$ cat config.mk
export PLATFORM = asap7
export DESIGN_NAME = fmul_seq
export DESIGN_NICKNAME = d
export VERILOG_FILES = /design/src/rtl/fp_pkg.sv /design/src/rtl/cseladd.sv /design/src/rtl/fmul_seq.sv
export SDC_FILE = /design/constraint.sdc
export NUM_CORES = 1
export LEC_CHECK = 0
export BUFFER_PORTS_ARGS = -buffer_cell BUFx3_ASAP7_75t_R
export CORE_MARGIN = 0.5
export CORE_UTILIZATION = 60
export CORNER = WC
export CTS_BUF_LIST = BUFx8_ASAP7_75t_R BUFx16f_ASAP7_75t_R
export DETAILED_ROUTE_END_ITERATION = 10
export GPL_ROUTABILITY_DRIVEN = 0
export PLACE_DENSITY_LB_ADDON = 0.08
export SLEW_MARGIN = 20
export SYNTH_ARGS = -nofsm -noshare
export SYNTH_HDL_FRONTEND = slang
export SYNTH_SLANG_ARGS = --single-unit
$ cat constraint.sdc
# times in ps, capacitances in fF
create_clock -name clk -period 1840 [get_ports clk]
set_clock_uncertainty 10 [all_clocks]
set_input_delay 184 -clock clk [delete_from_list [all_inputs] [get_ports clk]]
set_output_delay 184 -clock clk [all_outputs]
set_load 2 [all_outputs]
$ cat src/rtl/fp_pkg.sv
// Shared floating-point definitions: field widths per operand width, FSM states,
// canonical NaN and operand classification helpers.
package fp_pkg;

  typedef enum logic [1:0] {
    IDLE,
    MUL,
    NORM,
    DONE
  } state_t;

  localparam logic [31:0] QNAN    = 32'h7FC0_0000;
  localparam logic [63:0] QNAN_64 = 64'h7FF8_0000_0000_0000;

  function automatic int unsigned fp_exp_w(input int unsigned n);
    return (n == 64) ? 11 : 8;
  endfunction

  function automatic int unsigned fp_man_w(input int unsigned n);
    return (n == 64) ? 52 : 23;
  endfunction

  function automatic int unsigned fp_bias(input int unsigned n);
    return (n == 64) ? 1023 : 127;
  endfunction

  // Classification works on reduced field flags so it is independent of N.
  function automatic logic is_nan(input logic exp_ones, input logic frac_nz);
    return exp_ones & frac_nz;
  endfunction

  function automatic logic is_inf(input logic exp_ones, input logic frac_nz);
    return exp_ones & ~frac_nz;
  endfunction

  // Subnormals count as zero: the multiplier flushes them.
  function automatic logic is_zero(input logic exp_zero);
    return exp_zero;
  endfunction

endpackage

$ cat src/rtl/cseladd.sv
// Carry-select adder: low half ripples, high half is precomputed for both
// carry-in values and selected by the low-half carry.
module cseladd #(
  parameter int unsigned W = 10
) (
  input  logic [W-1:0] a,
  input  logic [W-1:0] b,
  input  logic         cin,
  output logic [W-1:0] sum
);

  localparam int unsigned LO = W / 2;
  localparam int unsigned HI = W - LO;

  logic [LO:0]   lo_sum;
  logic [HI-1:0] hi_sum0;
  logic [HI-1:0] hi_sum1;

  assign lo_sum  = {1'b0, a[LO-1:0]} + {1'b0, b[LO-1:0]} + {{LO{1'b0}}, cin};
  assign hi_sum0 = a[W-1:LO] + b[W-1:LO];
  assign hi_sum1 = a[W-1:LO] + b[W-1:LO] + HI'(1);
  assign sum     = {(lo_sum[LO] ? hi_sum1 : hi_sum0), lo_sum[LO-1:0]};

endmodule

$ cat src/rtl/fmul_seq.sv
// Sequential IEEE-754 multiplier: one multiplier bit per cycle shift-add,
// then a single normalize/round-to-nearest-even cycle, valid/ready on both sides.
module fmul_seq
  import fp_pkg::*;
#(
  parameter int unsigned N = 32
) (
  input  logic         clk,
  input  logic         rst_n,
  input  logic         in_valid,
  output logic         in_ready,
  input  logic [N-1:0] a,
  input  logic [N-1:0] b,
  output logic         out_valid,
  input  logic         out_ready,
  output logic [N-1:0] result,
  output logic         busy
);

  localparam int unsigned EXP_W = fp_exp_w(N);
  localparam int unsigned MAN_W = fp_man_w(N);
  localparam int unsigned BIAS  = fp_bias(N);
  localparam int unsigned M     = MAN_W + 1;
  localparam int unsigned EW    = EXP_W + 2;
  localparam int unsigned CW    = $clog2(M);

  localparam logic [CW-1:0]        CNT_LAST = CW'(MAN_W);
  localparam logic signed [EW-1:0] E_MAX    = EW'((2 ** EXP_W) - 1);
  localparam logic signed [EW-1:0] E_ZERO   = '0;
  localparam logic [N-1:0]         QNAN_N   = {1'b0, {EXP_W{1'b1}}, 1'b1, {(MAN_W-1){1'b0}}};

  state_t state, state_nxt;

  logic             sign_q;
  logic [EXP_W-1:0] ea_q, eb_q;
  logic [M-1:0]     ma_q, mb_q;
  logic [2*M-1:0]   acc_q;
  logic [CW-1:0]    cnt_q;
  logic [N-1:0]     result_q;

  // Operand classification at the input port
  logic [EXP_W-1:0] a_exp, b_exp;
  logic [MAN_W-1:0] a_frac, b_frac;
  logic             a_nan, b_nan, a_inf, b_inf, a_zero, b_zero;
  logic             sign_in;
  logic             special;
  logic [N-1:0]     special_res;

  assign a_exp   = a[N-2:MAN_W];
  assign b_exp   = b[N-2:MAN_W];
  assign a_frac  = a[MAN_W-1:0];
  assign b_frac  = b[MAN_W-1:0];
  assign a_nan   = is_nan(&a_exp, |a_frac);
  assign b_nan   = is_nan(&b_exp, |b_frac);
  assign a_inf   = is_inf(&a_exp, |a_frac);
  assign b_inf   = is_inf(&b_exp, |b_frac);
  assign a_zero  = is_zero(~|a_exp);
  assign b_zero  = is_zero(~|b_exp);
  assign sign_in = a[N-1] ^ b[N-1];

  always_comb begin
    special     = 1'b1;
    special_res = '0;
    if (a_nan || b_nan || (a_inf && b_zero) || (a_zero && b_inf)) begin
      special_res = QNAN_N;
    end else if (a_inf || b_inf) begin
      special_res = {sign_in, {EXP_W{1'b1}}, {MAN_W{1'b0}}};
    end else if (a_zero || b_zero) begin
      special_res = {sign_in, {(N-1){1'b0}}};
    end else begin
      special = 1'b0;
    end
  end

  // Normalize and round from the finished accumulator
  logic             norm;
  logic [MAN_W-1:0] frac_sel;
  logic             guard, sticky, round_up;
  logic [MAN_W:0]   frac_sum;
  logic             rnd_carry;
  logic [EW-1:0]    exp_sum;
  logic signed [EW-1:0] e_res;
  logic [N-1:0]     norm_res;

  assign norm     = acc_q[2*M-1];
  assign frac_sel = norm ? acc_q[2*M-2:M] : acc_q[2*M-3:M-1];
  assign guard    = norm ? acc_q[M-1] : acc_q[M-2];
  assign sticky   = norm ? |acc_q[M-2:0] : |acc_q[M-3:0];
  assign round_up = guard & (sticky | frac_sel[0]);

  // The hidden bit is always 1, so a carry out of the fraction is a mantissa overflow;
  // the wrapped fraction is then already zero.
  assign frac_sum  = {1'b0, frac_sel} + {{MAN_W{1'b0}}, round_up};
  assign rnd_carry = frac_sum[MAN_W];

  cseladd #(.W(EW)) u_exp_add (
    .a   ({2'b00, ea_q}),
    .b   ({2'b00, eb_q}),
    .cin (norm),
    .sum (exp_sum)
  );

  assign e_res = $signed(exp_sum + {{(EW-1){1'b0}}, rnd_carry} - EW'(BIAS));

  always_comb begin
    if (e_res >= E_MAX) begin
      norm_res = {sign_q, {EXP_W{1'b1}}, {MAN_W{1'b0}}};
    end else if (e_res <= E_ZERO) begin
      norm_res = {sign_q, {(N-1){1'b0}}};
    end else begin
      norm_res = {sign_q, e_res[EXP_W-1:0], frac_sum[MAN_W-1:0]};
    end
  end

  always_comb begin
    state_nxt = state;
    unique case (state)
      IDLE: if (in_valid) state_nxt = special ? DONE : MUL;
      MUL:  if (cnt_q == CNT_LAST) state_nxt = NORM;
      NORM: state_nxt = DONE;
      DONE: if (out_ready) state_nxt = IDLE;
      default: state_nxt = IDLE;
    endcase
  end

  always_ff @(posedge clk or negedge rst_n) begin
    if (!rst_n) begin
      state <= IDLE;
    end else begin
      state <= state_nxt;
    end
  end

  always_ff @(posedge clk or negedge rst_n) begin
    if (!rst_n) begin
      sign_q   <= 1'b0;
      ea_q     <= '0;
      eb_q     <= '0;
      ma_q     <= '0;
      mb_q     <= '0;
      acc_q    <= '0;
      cnt_q    <= '0;
      result_q <= '0;
    end else begin
      unique case (state)
        IDLE: begin
          if (in_valid) begin
            sign_q <= sign_in;
            ea_q   <= a_exp;
            eb_q   <= b_exp;
            ma_q   <= {1'b1, a_frac};
            mb_q   <= {1'b1, b_frac};
            acc_q  <= '0;
            cnt_q  <= '0;
            if (special) result_q <= special_res;
          end
        end
        MUL: begin
          if (mb_q[cnt_q]) acc_q <= acc_q + ({{M{1'b0}}, ma_q} << cnt_q);
          cnt_q <= cnt_q + CW'(1);
        end
        NORM: result_q <= norm_res;
        default: ;
      endcase
    end
  end

  assign in_ready  = (state == IDLE);
  assign out_valid = (state == DONE);
  assign busy      = (state != IDLE);
  assign result    = result_q;

endmodule
$ cat asap7_excerpts/config.mk
# Some lines of asap7/config.mk
# A value set with ?= is a default, which the design's own settings replace.
export DONT_USE_CELLS          = *x1p*_ASAP7* *xp*_ASAP7*
export DONT_USE_CELLS          += SDF* ICG*
export IO_PLACER_H             ?= M4
export IO_PLACER_V             ?= M5
export PLACE_DENSITY ?= 0.60
export MIN_ROUTING_LAYER       ?= M2
export MIN_CLK_ROUTING_LAYER   ?= M4
export MAX_ROUTING_LAYER       ?= M7
$ cat asap7_excerpts/tech.lef
# Some lines of asap7/lef/asap7_tech_1x_201209.lef
LAYER M2
  TYPE ROUTING ;
  DIRECTION HORIZONTAL ;
  WIDTH 0.018 ;
  PITCH 0.045 0.036 ;
END M2
LAYER M3
  TYPE ROUTING ;
  DIRECTION VERTICAL ;
  PITCH 0.036 ;
  WIDTH 0.018 ;
END M3
LAYER M4
  TYPE ROUTING ;
  DIRECTION HORIZONTAL ;
  PITCH 0.048 ;
  WIDTH 0.024 ;
END M4
LAYER M5
  TYPE ROUTING ;
  DIRECTION VERTICAL ;
  PITCH 0.048 ;
  WIDTH 0.024 ;
END M5
LAYER M6
  TYPE ROUTING ;
  DIRECTION HORIZONTAL ;
  PITCH 0.064 ;
  WIDTH 0.032 ;
END M6
LAYER M7
  TYPE ROUTING ;
  DIRECTION VERTICAL ;
  PITCH 0.064 ;
  WIDTH 0.032 ;
  TYPE ROUTING ;
  DIRECTION VERTICAL ;
END M7
# Some lines of asap7/lef/asap7sc7p5t_28_R_1x_220121a.lef
SITE asap7sc7p5t
  CLASS CORE ;
  SIZE 0.054 BY 0.270 ;
END asap7sc7p5t
$ cat asap7_excerpts/setRC.tcl
# Some lines of asap7/setRC.tcl
# Resistance in kohm and capacitance in fF, per um of wire. Final timing uses extracted values instead.
set_layer_rc -layer M2 -resistance 4.62311E-02 -capacitance 1.84542E-01
set_layer_rc -layer M3 -resistance 3.63251E-02 -capacitance 1.53955E-01
set_layer_rc -layer M4 -resistance 2.03083E-02 -capacitance 1.89434E-01
set_layer_rc -layer M5 -resistance 1.93005E-02 -capacitance 1.71593E-01
set_layer_rc -layer M6 -resistance 1.18619E-02 -capacitance 1.76146E-01
set_layer_rc -layer M7 -resistance 1.25311E-02 -capacitance 1.47030E-01
set_wire_rc -signal -resistance 3.23151E-02 -capacitance 1.73323E-01
set_wire_rc -clock -resistance 5.13971E-02 -capacitance 1.44549E-01
$ cat asap7_excerpts/cells.lib
/* Parts of the Liberty data used for synthesis and timing (excerpt, values as in the source).
   Cells: for some kinds of gate, the type with the most total area after synthesis of the first
   run. Some cells of the worst setup path after synthesis of the first run are included. Some of
   that path's arcs have their delay table, with only the index points near the path's slews and
   loads. Where several tables fit an arc's edges, the slowest sets its delay; tables that set no
   delay on this path are left out. All files have the units and conditions of the first. Everything
   else is left out. */
/* asap7/lib/NLDM/asap7sc7p5t_AO_RVT_SS_nldm_211120.lib.gz */
library (asap7sc7p5t_AO_RVT_SS_nldm_211120) {
  delay_model : table_lookup;
  capacitive_load_unit (1,ff);
  leakage_power_unit : "1pW";
  time_unit : "1ps";
  voltage_unit : "1V";
  input_threshold_pct_fall : 50;
  input_threshold_pct_rise : 50;
  nom_temperature : 100;
  nom_voltage : 0.63;
  output_threshold_pct_fall : 50;
  output_threshold_pct_rise : 50;
  slew_lower_threshold_pct_fall : 10;
  slew_lower_threshold_pct_rise : 10;
  slew_upper_threshold_pct_fall : 90;
  slew_upper_threshold_pct_rise : 90;
  operating_conditions (PVT_0P63V_100C) {
    process : 1;
    temperature : 100;
    voltage : 0.63;
  }
  lu_table_template (delay_template_7x7_x1) {
    variable_1 : input_net_transition;
    variable_2 : total_output_net_capacitance;
  }
  cell (AO211x2_ASAP7_75t_R) {
    area : 0.23328;
    pin (Y) {
      direction : output;
      function : "(A1 * A2) + (B) + (C)";
      timing () {
        related_pin : "A1";
        timing_sense : positive_unate;
        timing_type : combinational;
        cell_fall (delay_template_7x7_x1) {
          index_1 ("20, 40, 80");
          index_2 ("1.44, 2.88");
          values ( \
            "39.4291, 44.7", \
            "42.94, 48.2867", \
            "47.8702, 53.3667" \
          );
        }
      }
    }
    pin (A1) {
      direction : input;
      capacitance : 0.843544;
    }
    pin (A2) {
      direction : input;
      capacitance : 0.793978;
    }
    pin (B) {
      direction : input;
      capacitance : 0.768002;
    }
    pin (C) {
      direction : input;
      capacitance : 0.807729;
    }
  }
  cell (AO21x1_ASAP7_75t_R) {
    area : 0.08748;
    leakage_power () {
      value : 1595.57;
    }
    pin (Y) {
      direction : output;
      function : "(A1 * A2) + (B)";
    }
    pin (A1) {
      direction : input;
      capacitance : 0.514506;
    }
    pin (A2) {
      direction : input;
      capacitance : 0.528252;
    }
    pin (B) {
      direction : input;
      capacitance : 0.529141;
    }
  }
}
/* asap7/lib/NLDM/asap7sc7p5t_INVBUF_RVT_SS_nldm_220122.lib.gz */
library (asap7sc7p5t_INVBUF_RVT_SS_nldm_211120) {
  lu_table_template (delay_template_7x7_x1) {
    variable_1 : input_net_transition;
    variable_2 : total_output_net_capacitance;
  }
  cell (INVx1_ASAP7_75t_R) {
    area : 0.04374;
    pin (Y) {
      direction : output;
      function : "!A";
      timing () {
        related_pin : "A";
        timing_sense : negative_unate;
        timing_type : combinational;
        cell_fall (delay_template_7x7_x1) {
          index_1 ("80, 160, 320");
          index_2 ("0.72, 1.44");
          values ( \
            "24.2246, 32.2549", \
            "32.7812, 43.8698", \
            "43.8774, 59.4999" \
          );
        }
      }
    }
    pin (A) {
      direction : input;
      capacitance : 0.578766;
    }
  }
}
/* asap7/lib/NLDM/asap7sc7p5t_OA_RVT_SS_nldm_211120.lib.gz */
library (asap7sc7p5t_OA_RVT_SS_nldm_211120) {
  lu_table_template (delay_template_7x7_x1) {
    variable_1 : input_net_transition;
    variable_2 : total_output_net_capacitance;
  }
  cell (OA211x2_ASAP7_75t_R) {
    area : 0.11664;
    leakage_power () {
      value : 2244.72;
    }
    pin (Y) {
      direction : output;
      function : "(A1 * B * C) + (A2 * B * C)";
    }
    pin (A1) {
      direction : input;
      capacitance : 0.452518;
    }
    pin (A2) {
      direction : input;
      capacitance : 0.481403;
    }
    pin (B) {
      direction : input;
      capacitance : 0.364942;
    }
    pin (C) {
      direction : input;
      capacitance : 0.375156;
    }
  }
  cell (OA31x2_ASAP7_75t_R) {
    area : 0.2187;
    pin (Y) {
      direction : output;
      function : "(A1 * B1) + (A2 * B1) + (A3 * B1)";
      timing () {
        related_pin : "A3";
        timing_sense : positive_unate;
        timing_type : combinational;
        cell_rise (delay_template_7x7_x1) {
          index_1 ("20, 40, 80");
          index_2 ("1.44, 2.88");
          values ( \
            "40.6946, 46.8246", \
            "47.346, 53.4093", \
            "58.6115, 64.9018" \
          );
        }
      }
    }
    pin (A1) {
      direction : input;
      capacitance : 0.82115;
    }
    pin (A2) {
      direction : input;
      capacitance : 0.825409;
    }
    pin (A3) {
      direction : input;
      capacitance : 1.00409;
    }
    pin (B1) {
      direction : input;
      capacitance : 0.466158;
    }
  }
}
/* asap7/lib/NLDM/asap7sc7p5t_SEQ_RVT_SS_nldm_220123.lib */
library (asap7sc7p5t_SEQ_RVT_SS_nldm_220123) {
  cell (DFFASRHQNx1_ASAP7_75t_R) {
    area : 0.37908;
    leakage_power () {
      value : 4004.39;
    }
    pin (QN) {
      direction : output;
      function : "IQN";
    }
    pin (CLK) {
      direction : input;
      capacitance : 0.433982;
    }
    pin (D) {
      direction : input;
      capacitance : 0.527811;
    }
    pin (RESETN) {
      direction : input;
      capacitance : 0.704025;
    }
    pin (SETN) {
      direction : input;
      capacitance : 1.02641;
    }
    ff (IQN,IQNN) {
      clear : "!SETN";
      clocked_on : "CLK";
      next_state : "!D";
      preset : "!RESETN";
    }
  }
}
/* asap7/lib/NLDM/asap7sc7p5t_SIMPLE_RVT_SS_nldm_211120.lib.gz */
library (asap7sc7p5t_SIMPLE_RVT_SS_nldm_211120) {
  lu_table_template (delay_template_7x7_x1) {
    variable_1 : input_net_transition;
    variable_2 : total_output_net_capacitance;
  }
  cell (AND2x2_ASAP7_75t_R) {
    area : 0.08748;
    leakage_power () {
      value : 2258.46;
    }
    pin (Y) {
      direction : output;
      function : "(A * B)";
    }
    pin (A) {
      direction : input;
      capacitance : 0.447496;
    }
    pin (B) {
      direction : input;
      capacitance : 0.490388;
    }
  }
  cell (AND3x1_ASAP7_75t_R) {
    area : 0.08748;
    pin (Y) {
      direction : output;
      function : "(A * B * C)";
      timing () {
        related_pin : "A";
        timing_sense : positive_unate;
        timing_type : combinational;
        cell_fall (delay_template_7x7_x1) {
          index_1 ("40, 80");
          index_2 ("1.44, 2.88");
          values ( \
            "35.6471, 42.928", \
            "43.3676, 50.9563" \
          );
        }
      }
    }
    pin (A) {
      direction : input;
      capacitance : 0.548668;
    }
    pin (B) {
      direction : input;
      capacitance : 0.511133;
    }
    pin (C) {
      direction : input;
      capacitance : 0.510343;
    }
  }
  cell (FAx1_ASAP7_75t_R) {
    area : 0.20412;
    pin (CON) {
      direction : output;
      function : "(!A * !B) + (!A * !CI) + (!B * !CI)";
      timing () {
        related_pin : "B";
        timing_sense : negative_unate;
        timing_type : combinational;
        when : "(!A * CI)";
        cell_rise (delay_template_7x7_x1) {
          index_1 ("10, 20, 40, 80");
          index_2 ("1.44, 2.88");
          values ( \
            "42.1087, 60.6915", \
            "44.8425, 63.7825", \
            "50.8346, 69.5097", \
            "63.4268, 82.0602" \
          );
        }
      }
    }
    pin (SN) {
      direction : output;
      function : "(A * B * !CI) + (A * !B * CI) + (!A * B * CI) + (!A * !B * !CI)";
    }
    pin (A) {
      direction : input;
      capacitance : 1.68142;
    }
    pin (B) {
      direction : input;
      capacitance : 1.83977;
    }
    pin (CI) {
      direction : input;
      capacitance : 1.3961;
    }
  }
  cell (NOR2x1_ASAP7_75t_R) {
    area : 0.08748;
    pin (Y) {
      direction : output;
      function : "(!A * !B)";
      timing () {
        related_pin : "B";
        timing_sense : negative_unate;
        timing_type : combinational;
        cell_rise (delay_template_7x7_x1) {
          index_1 ("20, 40, 80");
          index_2 ("1.44, 2.88");
          values ( \
            "21.2471, 30.6211", \
            "26.8619, 36.9603", \
            "33.7926, 47.462" \
          );
        }
      }
    }
    pin (A) {
      direction : input;
      capacitance : 0.940205;
    }
    pin (B) {
      direction : input;
      capacitance : 0.955654;
    }
  }
  cell (XNOR2x2_ASAP7_75t_R) {
    area : 0.16038;
    leakage_power () {
      value : 3279.96;
    }
    pin (Y) {
      direction : output;
      function : "(A * B) + (!A * !B)";
    }
    pin (A) {
      direction : input;
      capacitance : 0.902191;
    }
    pin (B) {
      direction : input;
      capacitance : 0.858791;
    }
  }
}
# Word level (Yosys, flattened, before mapping)
# Cells that the tools add are included.
[classes] order_cmp=3 n_bitwise=9 n_shift=1 mux=27 reduce_logical=26 n_eq_ne=9 addsub=9
[ops] cell="$mux 32" n=5
[ops] cell="$mux 48" n=2
[ops] cell="$pmux 48 s2" n=1
[ops] cell="$reduce_or 23->1" n=3
[ops] cell="$pmux 32 s2" n=1
[ops] cell="$mux 31" n=2
[ops] cell="$add 48x48->48" n=1
[ops] cell="$shl 24x5->48" n=1
[ops] cell="$add 23x1->24" n=1
[ops] cell="$mux 23" n=1
[ops] cell="$reduce_or 22->1" n=1
[ops] cell="$reduce_and 8->1" n=2
[ops] cell="$reduce_or 8->1" n=2
[ops] cell="$add 10x1->10" n=1
[ops] cell="$add 5x1->5 const B" n=2
[ops] cell="$ge 10x9->1 const B" n=1
[ops] cell="$le 10x1->1 const B" n=1
[ops] cell="$mux 5" n=2
[ops] cell="$pmux 5 s2" n=1
[ops] cell="$sub 10x7->10 const B" n=1
[ops] cell="$reduce_and 3->1" n=3
[ops] cell="$mux 2" n=4
[ops] cell="$pmux 2 s4" n=1
[ops] cell="$add 5x5->6" n=1
[ops] cell="other kinds (20)" n=43
[word_totals] elab_cells=93 inputBits=68 out_inout_bits=35 register_bits=152

# Longest topological paths before layout
# Gate-level depths: netlist of the first run.
[depth] ltp_word=11 mapped_depth=20 ltp_nobuf=17

# Modules after synthesis
# Synthesis of the first run repeated with hierarchy kept, for this count alone.
[unflattened] hier_cells=2058 area_unflattened_um2=251.082
[by_module_without_submodules] mod="fmul_seq" cells_per_inst=2013 area_each_um2=245.644 n_inst=1 seq_area_each_um2=57.241
[by_module_without_submodules] mod="cseladd" cells_per_inst=45 area_each_um2=5.438 n_inst=1 seq_area_each_um2=0.000

# Least setup slack after synthesis of the first run
# OpenSTA, ideal clock, no wires.
[synth_path] kind="reg-to-reg" startpoint="register cnt_q[4]" endpoint="register acc_q[46]" arrival_ps=992.7 path_buffers=5 stages_incl_launch_ff=21 required_time_ps=1795.7 path_slack_ps=803.1 period_less_slack_ps=1036.9 setup_time_ps=34.3 path_cell_list="DFFASRHQNx1 > BUFx2 > BUFx2 > BUFx2 > BUFx2 > BUFx2 > AND3x1 > FAx1 > INVx1 > OA211x2 > OR4x1 > AO31x2 > AO22x1 > AO211x2 > AND4x1 > AO221x2 > OA211x2 > NOR2x1 > OA31x2 > XNOR2x1 > AO22x2"
[synth_via] elab_chain_cells=4 word_cells_on_any_way=8 classes_between="add/sub (1); eq/ne (1); shift (1); mux (4); reduce/logical (1)"
[synth_lines] element="start, declared" line="fmul_seq.sv:38" rtl="logic [CW-1:0] cnt_q;"
[synth_lines] element="start signal, assigned" line="fmul_seq.sv:160" rtl="cnt_q <= cnt_q + CW'(1);"
[synth_lines] element="$shl 24x5->48 / $bmux 1 s5 (equally long branches)" line="fmul_seq.sv:159" rtl="if (mb_q[cnt_q]) acc_q <= acc_q + ({{M{1'b0}}, ma_q} << cnt_q);"
[synth_lines] element="$add 48x48->48 / $mux 1 (equally long branches)" line="fmul_seq.sv:159"
[synth_lines] element="$mux 48 / $ne 2x2->1 (equally long branches)"
[synth_lines] element="$pmux 48 s2 / $reduce_and 3->1 (equally long branches)"
[synth_lines] element="end signal, assigned" line="fmul_seq.sv:159"
[synth_lines] element="end, declared" line="fmul_seq.sv:37" rtl="logic [2*M-1:0] acc_q;"
# Several ways; a longest one is shown, not always the timed one. The select of a mux whose other input is x is not followed.
# A chain may end at the register's enable or synchronous reset.

# Worst setup path after layout of the first run
[layout_path] startpoint="register cnt_q[1]" endpoint="register acc_q[36]"
# Same word-level chain as after synthesis.

# Use of the excerpt's cells after synthesis of the first run
[synth_cell_usage] lib_cell="DFFASRHQNx1" n=151 total_area_um2=57.241
[synth_cell_usage] lib_cell="AO21x1" n=201 total_area_um2=17.583
[synth_cell_usage] lib_cell="AND2x2" n=144 total_area_um2=12.597
[synth_cell_usage] lib_cell="XNOR2x2" n=65 total_area_um2=10.425
[synth_cell_usage] lib_cell="OA211x2" n=78 total_area_um2=9.098
[synth_cell_usage] lib_cell="AND3x1" n=91 total_area_um2=7.961
[synth_cell_usage] lib_cell="NOR2x1" n=82 total_area_um2=7.173
[synth_cell_usage] lib_cell="INVx1" n=133 total_area_um2=5.817
[synth_cell_usage] lib_cell="AO211x2" n=16 total_area_um2=3.732
[synth_cell_usage] lib_cell="OA31x2" n=17 total_area_um2=3.718
[synth_cell_usage] lib_cell="FAx1" n=6 total_area_um2=1.225
[synth_cell_usage] lib_cell="other types (46)" n=866 total_area_um2=95.455
[synth_cell_usage] lib_cell="total" n=1850 total_area_um2=232.026

# Cell delays on the worst setup path before layout of the first run
# OpenSTA, ideal clock, no wires.
[synth_path_start] kind="reg-to-reg" launch_clock_arrival_ps=0.0
[synth_arcs] lib_cell="DFFASRHQNx1" pins="CLK -> QN" edge_in_out="rise -> fall" in_slew_ps=0.0 fanout=1 output_load_fF=0.51 cell_delay_ps=75.7 t_out_ps=75.7
[synth_arcs] lib_cell="BUFx2" pins="A -> Y" edge_in_out="fall -> fall" in_slew_ps=32.1 fanout=10 output_load_fF=5.64 cell_delay_ps=49.4 t_out_ps=125.2
[synth_arcs] lib_cell="BUFx2" pins="A -> Y" edge_in_out="fall -> fall" in_slew_ps=35.1 fanout=10 output_load_fF=6.09 cell_delay_ps=51.6 t_out_ps=176.8
[synth_arcs] lib_cell="BUFx2" pins="A -> Y" edge_in_out="fall -> fall" in_slew_ps=37.3 fanout=10 output_load_fF=6.29 cell_delay_ps=52.9 t_out_ps=229.7
[synth_arcs] lib_cell="BUFx2" pins="A -> Y" edge_in_out="fall -> fall" in_slew_ps=38.3 fanout=10 output_load_fF=7.39 cell_delay_ps=56.0 t_out_ps=285.6
[synth_arcs] lib_cell="BUFx2" pins="A -> Y" edge_in_out="fall -> fall" in_slew_ps=43.5 fanout=10 output_load_fF=6.79 cell_delay_ps=56.1 t_out_ps=341.7
[synth_arcs] lib_cell="AND3x1" pins="A -> Y" edge_in_out="fall -> fall" in_slew_ps=40.8 fanout=1 output_load_fF=1.84 cell_delay_ps=37.8 t_out_ps=379.6
[synth_arcs] lib_cell="FAx1" pins="B -> CON" edge_in_out="fall -> rise" in_slew_ps=25.2 fanout=3 output_load_fF=2.44 cell_delay_ps=59.5 t_out_ps=439.0
[synth_arcs] lib_cell="INVx1" pins="A -> Y" edge_in_out="rise -> fall" in_slew_ps=100.6 fanout=1 output_load_fF=0.37 cell_delay_ps=22.1 t_out_ps=461.1
[synth_arcs] lib_cell="OA211x2" pins="C -> Y" edge_in_out="fall -> fall" in_slew_ps=25.0 fanout=1 output_load_fF=0.51 cell_delay_ps=58.0 t_out_ps=519.2
[synth_arcs] lib_cell="OR4x1" pins="B -> Y" edge_in_out="fall -> fall" in_slew_ps=19.7 fanout=2 output_load_fF=1.92 cell_delay_ps=65.9 t_out_ps=585.0
[synth_arcs] lib_cell="AO31x2" pins="A1 -> Y" edge_in_out="fall -> fall" in_slew_ps=34.7 fanout=2 output_load_fF=0.78 cell_delay_ps=32.0 t_out_ps=617.1
[synth_arcs] lib_cell="AO22x1" pins="A1 -> Y" edge_in_out="fall -> fall" in_slew_ps=11.1 fanout=3 output_load_fF=2.58 cell_delay_ps=51.3 t_out_ps=668.3
[synth_arcs] lib_cell="AO211x2" pins="A1 -> Y" edge_in_out="fall -> fall" in_slew_ps=35.4 fanout=2 output_load_fF=1.46 cell_delay_ps=42.2 t_out_ps=710.5
[synth_arcs] lib_cell="AND4x1" pins="A -> Y" edge_in_out="fall -> fall" in_slew_ps=17.3 fanout=2 output_load_fF=1.44 cell_delay_ps=29.0 t_out_ps=739.5
[synth_arcs] lib_cell="AO221x2" pins="B1 -> Y" edge_in_out="fall -> fall" in_slew_ps=21.8 fanout=4 output_load_fF=2.79 cell_delay_ps=61.7 t_out_ps=801.2
[synth_arcs] lib_cell="OA211x2" pins="A2 -> Y" edge_in_out="fall -> fall" in_slew_ps=30.5 fanout=1 output_load_fF=0.95 cell_delay_ps=53.4 t_out_ps=854.6
[synth_arcs] lib_cell="NOR2x1" pins="B -> Y" edge_in_out="fall -> rise" in_slew_ps=22.0 fanout=2 output_load_fF=2.40 cell_delay_ps=28.1 t_out_ps=882.7
[synth_arcs] lib_cell="OA31x2" pins="A3 -> Y" edge_in_out="rise -> rise" in_slew_ps=41.9 fanout=1 output_load_fF=1.40 cell_delay_ps=47.7 t_out_ps=930.4
[synth_arcs] lib_cell="XNOR2x1" pins="B -> Y" edge_in_out="rise -> rise" in_slew_ps=21.1 fanout=1 output_load_fF=0.50 cell_delay_ps=31.0 t_out_ps=961.4
[synth_arcs] lib_cell="AO22x2" pins="B1 -> Y" edge_in_out="rise -> rise" in_slew_ps=22.0 fanout=1 output_load_fF=0.53 cell_delay_ps=31.3 t_out_ps=992.7
[synth_path_end] arrival_ps=992.7 required_time_ps=1795.7 path_slack_ps=803.1

==> metrics, run 1 <==
Worst R2R End=acc_q[36]; async set-or-reset flop fraction in the synthesized netlist=100%; min Tclk post-route=1104 ps; DR WL/cell=2.69 um; CTS buffer count=17; Area after DPL=244 um2; fmax=0.905 GHz; vias in the first global route=16,400; Distinct cells, synth=57; DR vias/cell=8.75; Die Area=427 um2; RSZ-0062 raised after global routing=no; Post-synth top cells=201 x AO21x1, 151 x DFFASRHQNx1, 144 x AND2x2; drt first pass iters=6; final wirelength=5.83 mm; maximum buffer depth of the clock tree=2; R2R Setup Slk=736 ps; # rows=72; Max-Slew Margin vs Limit=24.3%; post-route cell area=251 um2; root buffer cell=BUFx8; R2R Path Start=cnt_q[1]; Clock Sinks=151; share of cells above drive strength 1=35.5%; count leader, synth=AO21x1; Fin. Hold Viols=0; CTS H-tree lvls=4; Least-Margin Pin Slew=242 ps; Ys Warns=1; Remaining Overflow, GRT=0; Layout area overhead=8.30%; Cells after Synth=1,850; DR iter-0 viols=576; Final Net Count=2,087; routed vias=19,000; post-cts gate resize count=0; Synth top area share=24.7%; CP endpoint kind=register; FF-to-FF path depth=18; chip width=20.7 um; global-route wire length before repair=8.85 mm; Final Util=65.9%; prevailing post-synth register cell=DFFASRHQNx1; setup tns final=0 ps; register area share after synthesis=24.7%; Core ar.=381 um2; Pins Over Slew Limit=0; crit path max fanout=94; Fillers=2,189; synthesized area per cell=0.125 um2; class of the worst hold path=in2async; input/output buffers=102; critical path startpoint category=register; Ant. Diodes=0; max_cap viols=0; Yosys top cell by area=DFFASRHQNx1; crit path cell chain=BUFx6f, NAND2x1, AOI211x1, AND3x1, FAx1, INVx1, OA211x2, OR4x1, AO31x2, AO22x1, AO211x2, AND4x1, OR4x1, AO21x1, AO21x1, XOR2x2, AND3x1, AO21x2; # IOs=103; critical path's slowest cell=DFFASRHQNx1; Req. time, crit path=1917 ps; top cells by area, synth=DFFASRHQNx1 25%, AO21x1 7.6%, AND2x2 5.4%, XNOR2x2 4.5%, OA211x2 3.9%; post-DP HPWL=4.51 mm; flip-flop and latch count after synthesis=151; Mapped Area=232 um2; cts hold-fix bufs=0; Antenna Nets Post-Route=0; Hold WS=59.8 ps; fin crit share=60.0%; Critical Path Max Stage Delay=92 ps; crit path kind=reg2reg; largest net degree at the start of global routing=96; CTS tree=done; Post-CTS Setup Inserts=0; drt drc=0; total track usage=16.4%; Clk pin slew, worst setup/hold paths=21 ps; die height=20.7 um; WP data arrival=1182 ps; setup violators final=0; Worst-Skew Late Latency=127 ps; outcome=complete, no violations; Starting Density=60.9%
-- how the worst max path moves through the flow --
| stage | from | to | slack (ps) | cells past startpoint |
|---|---|---|---|---|
| finish | cnt_q[1] | acc_q[36] | 736 | 18 |
| global route | acc_q[47] | result[13] | 706 | 15 |
| CTS | acc_q[47] | result[13] | 710 | 15 |
| detailed placement | acc_q[47] | result[13] | 715 | 15 |
| global placement | acc_q[47] | result[13] | 735 | 15 |
| floorplan | cnt_q[4] | acc_q[46] | 803 | 20 |
-- area by class of cell --
| class | instances | area [um2] | area share [%] |
|---|---|---|---|
| flip-flops and latches | 151 | 57.2 | 22.8 |
| repair buffers | 121 | 10.8 | 4.31 |
| clock inverters | 13 | 1.98 | 0.789 |
| multi-input cells | 1436 | 159 | 63.2 |
| clock buffers | 19 | 5.66 | 2.25 |
| well taps | 144 | 4.20 | 1.67 |
| tie cells | 151 | 6.60 | 2.63 |
| inverters | 135 | 6.01 | 2.39 |
-- through the flow --
| step | instances | setup slack, ps |
|---|---|---|
| after floorplan | 2000 | 803 |
| after global placement | 2136 | 735 |
| after detailed placement | 2138 | 715 |
| after CTS | 2170 | 710 |
| after global routing | 2170 | 706 |
| final | 2170 | 736 |
-- cell usage in the layout, fill, tap and decap left out, types with 18 or more instances in the layout --
cell type and n:
OA21x2 89, XNOR2x2 65, OR2x2 49, AO32x1 30
DFFASRHQNx1 151, XOR2x2 31, NOR2x1 82, AND4x1 35
AND3x1 91, MAJx2 32, AO221x1 25, TIEHIx1 151
AOI21x1 21, NAND2x1 100, AO22x1 25, AO21x1 201
INVx1 129, OR4x1 21, OA211x2 78, BUFx3 104
AND2x2 144, OR3x1 86, OAI21x1 62, NOR3x1 18
-- sequential cells by signal, indices dropped and copies added (netlist names) --
| signal | flops |
|---|---|
| ea_q | 8 |
| mb_q | 23 |
| sign_q | 1 |
| acc_q | 48 |
| eb_q | 8 |
| ma_q | 24 |
| cnt_q | 5 |
| state | 2 |
| result | 32 |
-- routing by layer --
layer	global-route usage, %	wire length, um	vias up
M7	0	0	-
M6	0	0	0
M5	3.67	135	2
M4	4.45	778	143
M3	31.8	2800	1527
M2	40.4	2120	10500
M1	-	-	6857
-- critical path, delay by kind of cell, from the launching register on --
family                     cells  cell delay, ps
adders and majority gates      1              67
and+or+nand+nor                6             342
AOI/OAI and AO/OA              8             372
DFF                            1              92
xor gates and xnor gates       1              54
buffers and inverters          2              94
-- cell families (layout without fill, tap and decap cells) --
group / after synthesis / count (layout) / synth area share, %
buffers and inverters: 262 / 288 / 6.88
XOR/XNOR: 102 / 102 / 7.09
AND/OR/NAND/NOR: 661 / 661 / 26.6
adder cells (fa/ha/maj): 38 / 38 / 2.34
other: 1 / 151 / 0.0189
AO/OA/AOI/OAI: 635 / 635 / 32.4
flip-flops: 151 / 151 / 24.7
Power of run 1 is left out: the tool's default activity adds up to more than one toggle a clock period on the data nets, which glitch-free logic cannot reach.
==> run 2, diff against run 1 <==
--- a/config.mk
+++ b/config.mk
@@ -7,7 +7,7 @@
 export LEC_CHECK = 0
 export BUFFER_PORTS_ARGS = -buffer_cell BUFx3_ASAP7_75t_R
 export CORE_MARGIN = 0.5
-export CORE_UTILIZATION = 60
+export CORE_UTILIZATION = 57
 export CORNER = WC
 export CTS_BUF_LIST = BUFx8_ASAP7_75t_R BUFx16f_ASAP7_75t_R
 export DETAILED_ROUTE_END_ITERATION = 10
==> constraint.sdc (replaced) <==
# times in ps, capacitances in fF
create_clock -name clk -period 885 [get_ports clk]
set_clock_uncertainty 10 [all_clocks]
set_input_delay 88.5 -clock clk [delete_from_list [all_inputs] [get_ports clk]]
set_output_delay 88.5 -clock clk [all_outputs]
set_load 2 [all_outputs]
==> run 2 against run 1 <==
Against the previous run:
- via count up 6.5%
- cell count grew 13%
- largest cell class unchanged
- worst hold slack got worse by 53 ps
- sequential cell count is the same
- worst setup slack lost 750 ps
- maximum frequency up 22%
- core utilization grew 2.2 points
- non-clock buffer count is 278 higher
- global-route usage is 0.16 points higher
- critical endpoint unchanged
- the run now ends with setup timing unresolved
==> metrics, run 2 (synthesis gave the netlist of run 1 again) <==
outcome=finished, violations left; DR vias/cell=8.25; Worst R2R End=acc_q[36]; critical path startpoint category=register; total track usage=16.5%; drt first pass iters=4; die height=21.2 um; Least-Margin Pin Slew=214 ps; FF-to-FF path depth=17; critical path's slowest cell=DFFASRHQNx1; Final WS setup=-18.6 ps; Fin. Hold Viols=0; largest net degree at the start of global routing=65; crit path max fanout=10; Remaining Overflow, GRT=0; Antenna Nets Post-Route=0; Critical Path Max Stage Delay=92 ps; R2R Setup Slk=-19 ps; global-route wire length before repair=9.36 mm; # IOs=103; final wirelength=6.21 mm; chip width=21.2 um; class of the worst hold path=in2reg; Placed Cells=2,367; Die Area=448 um2; Clock Sinks=151; WP data arrival=980 ps; Clk pin slew, worst setup/hold paths=20 ps; Final Util=68.2%; drt drc=0; Top reg by flops=acc_q; vias in the first global route=17,500; Hold Path End=state[0]; Crit path top cell by count=AO21x1; Post-Layout Cell Count=2,450; root buffer cell=BUFx8; CTS tree=done; Final Net Count=2,365; hold-critical path depth=3; post-DP HPWL=4.94 mm; CTS buffer count=17; most common cell after layout, fill and taps aside=BUFx2; Pins Over Slew Limit=0; DR iter-0 viols=524; max_cap viols=0; fmax=1.11 GHz; RSZ-0062 raised after global routing=yes; worst hold start=out_ready; input/output buffers=102; maximum buffer depth of the clock tree=2; routed vias=20,200; DR WL/cell=2.53 um; max FFs per register=48; R2R Path Start=cnt_q[1]; commonest non-fill, non-tap cells in the layout=236 x BUFx2, 199 x AO21x1, 151 x DFFASRHQNx1, 151 x TIEHIx1, 142 x AND2x2; crit path kind=reg2reg; Layout area overhead=17.9%; # rows=74; CP endpoint kind=register; failing checks=setup timing; fin crit share=102%; setup violators final=13; Max-Slew Margin vs Limit=33.0%; Starting Density=57.8%; Worst-Skew Late Latency=122 ps; CTS H-tree lvls=4; min Tclk post-route=904 ps; share of cells above drive strength 1=44.1%; Ant. Diodes=0; Req. time, crit path=961 ps; crit path cell chain=BUFx6f, BUFx6f, NAND2x1, OA211x2, OR3x1, BUFx3, AO21x1, AND5x2, AND5x2, AO21x1, AO221x1, OR4x1, AO21x1, AO21x1, XOR2x2, AND3x1, AO21x2; Core ar.=401 um2
## run 2: cell count changes in the layout (fill, tap and decap cells not counted), sizes merged
cell	before	now
BUF	140	417
CKINVDC	3	2
## run 2: area by class of cell
| class | count | area [um2] |
|---|---|---|
| multi-input combinational | 1436 | 159 |
| clock inverter | 12 | 1.62 |
| clock buffer | 18 | 5.48 |
| inverter | 135 | 6.04 |
| fill | 2195 | 128 |
| tap | 148 | 4.32 |
| sequential | 151 | 57.2 |
| timing repair buffer | 399 | 32.8 |
| tie | 151 | 6.60 |
## run 2: worst max path at each step
| stage | start | to | cells past startpoint |
|---|---|---|---|
| 2_1_floorplan | cnt_q[4] | acc_q[36] | 20 |
| 4_1_cts | cnt_q[1] | acc_q[38] | 17 |
| 6_report | cnt_q[1] | acc_q[36] | 17 |
| 3_3_place_gp | cnt_q[0] | acc_q[45] | 16 |
| 3_5_place_dp | cnt_q[0] | acc_q[45] | 16 |
| 5_1_grt | cnt_q[1] | acc_q[41] | 18 |
## run 2: what timing repair did
| item | CTS | global route |
|---|---|---|
| endpoints found under the setup margin | 32 | 42 |
| hold buffers | 38 | 0 |
| pin swaps | 4 | 6 |
| endpoints found under the hold margin | 92 | 0 |
| resized for setup | 16 | 24 |
| setup buffers | 8 | 7 |
## run 2: through the flow
stage	hold WS [ps]	cell area, um2	TNS (ps)	worst slack (ps)
after floorplan	50.3	239	-233	-44.2
after CTS	0.779	272	-99.3	-15.2
after global placement	72.8	261	-37.3	-10.6
final	6.64	274	-144	-18.6
after detailed placement	73.5	261	-155	-19.6
after global routing	1.32	274	-409	-33.9
## run 2: critical path, delay by kind of cell (launching register included)
kind | cells | cell delay (ps)
AND/OR/NAND/NOR | 6 | 300
AO/OA/AOI/OAI | 7 | 286
buffers and inverters | 3 | 123
flip-flops | 1 | 92
XOR/XNOR | 1 | 54
## run 2: per-layer routing
layer / GRT usage, % / wire, um / up-vias
M1: - / - / 7409
M2: 40.6 / 2230 / 11100
M3: 32.4 / 2990 / 1605
M4: 4.16 / 816 / 147
M5: 3.73 / 160 / 4
M6: 0 / 6 / 2
M7: 0.0872 / 3 / -
Power of run 2 is left out for the same reason.
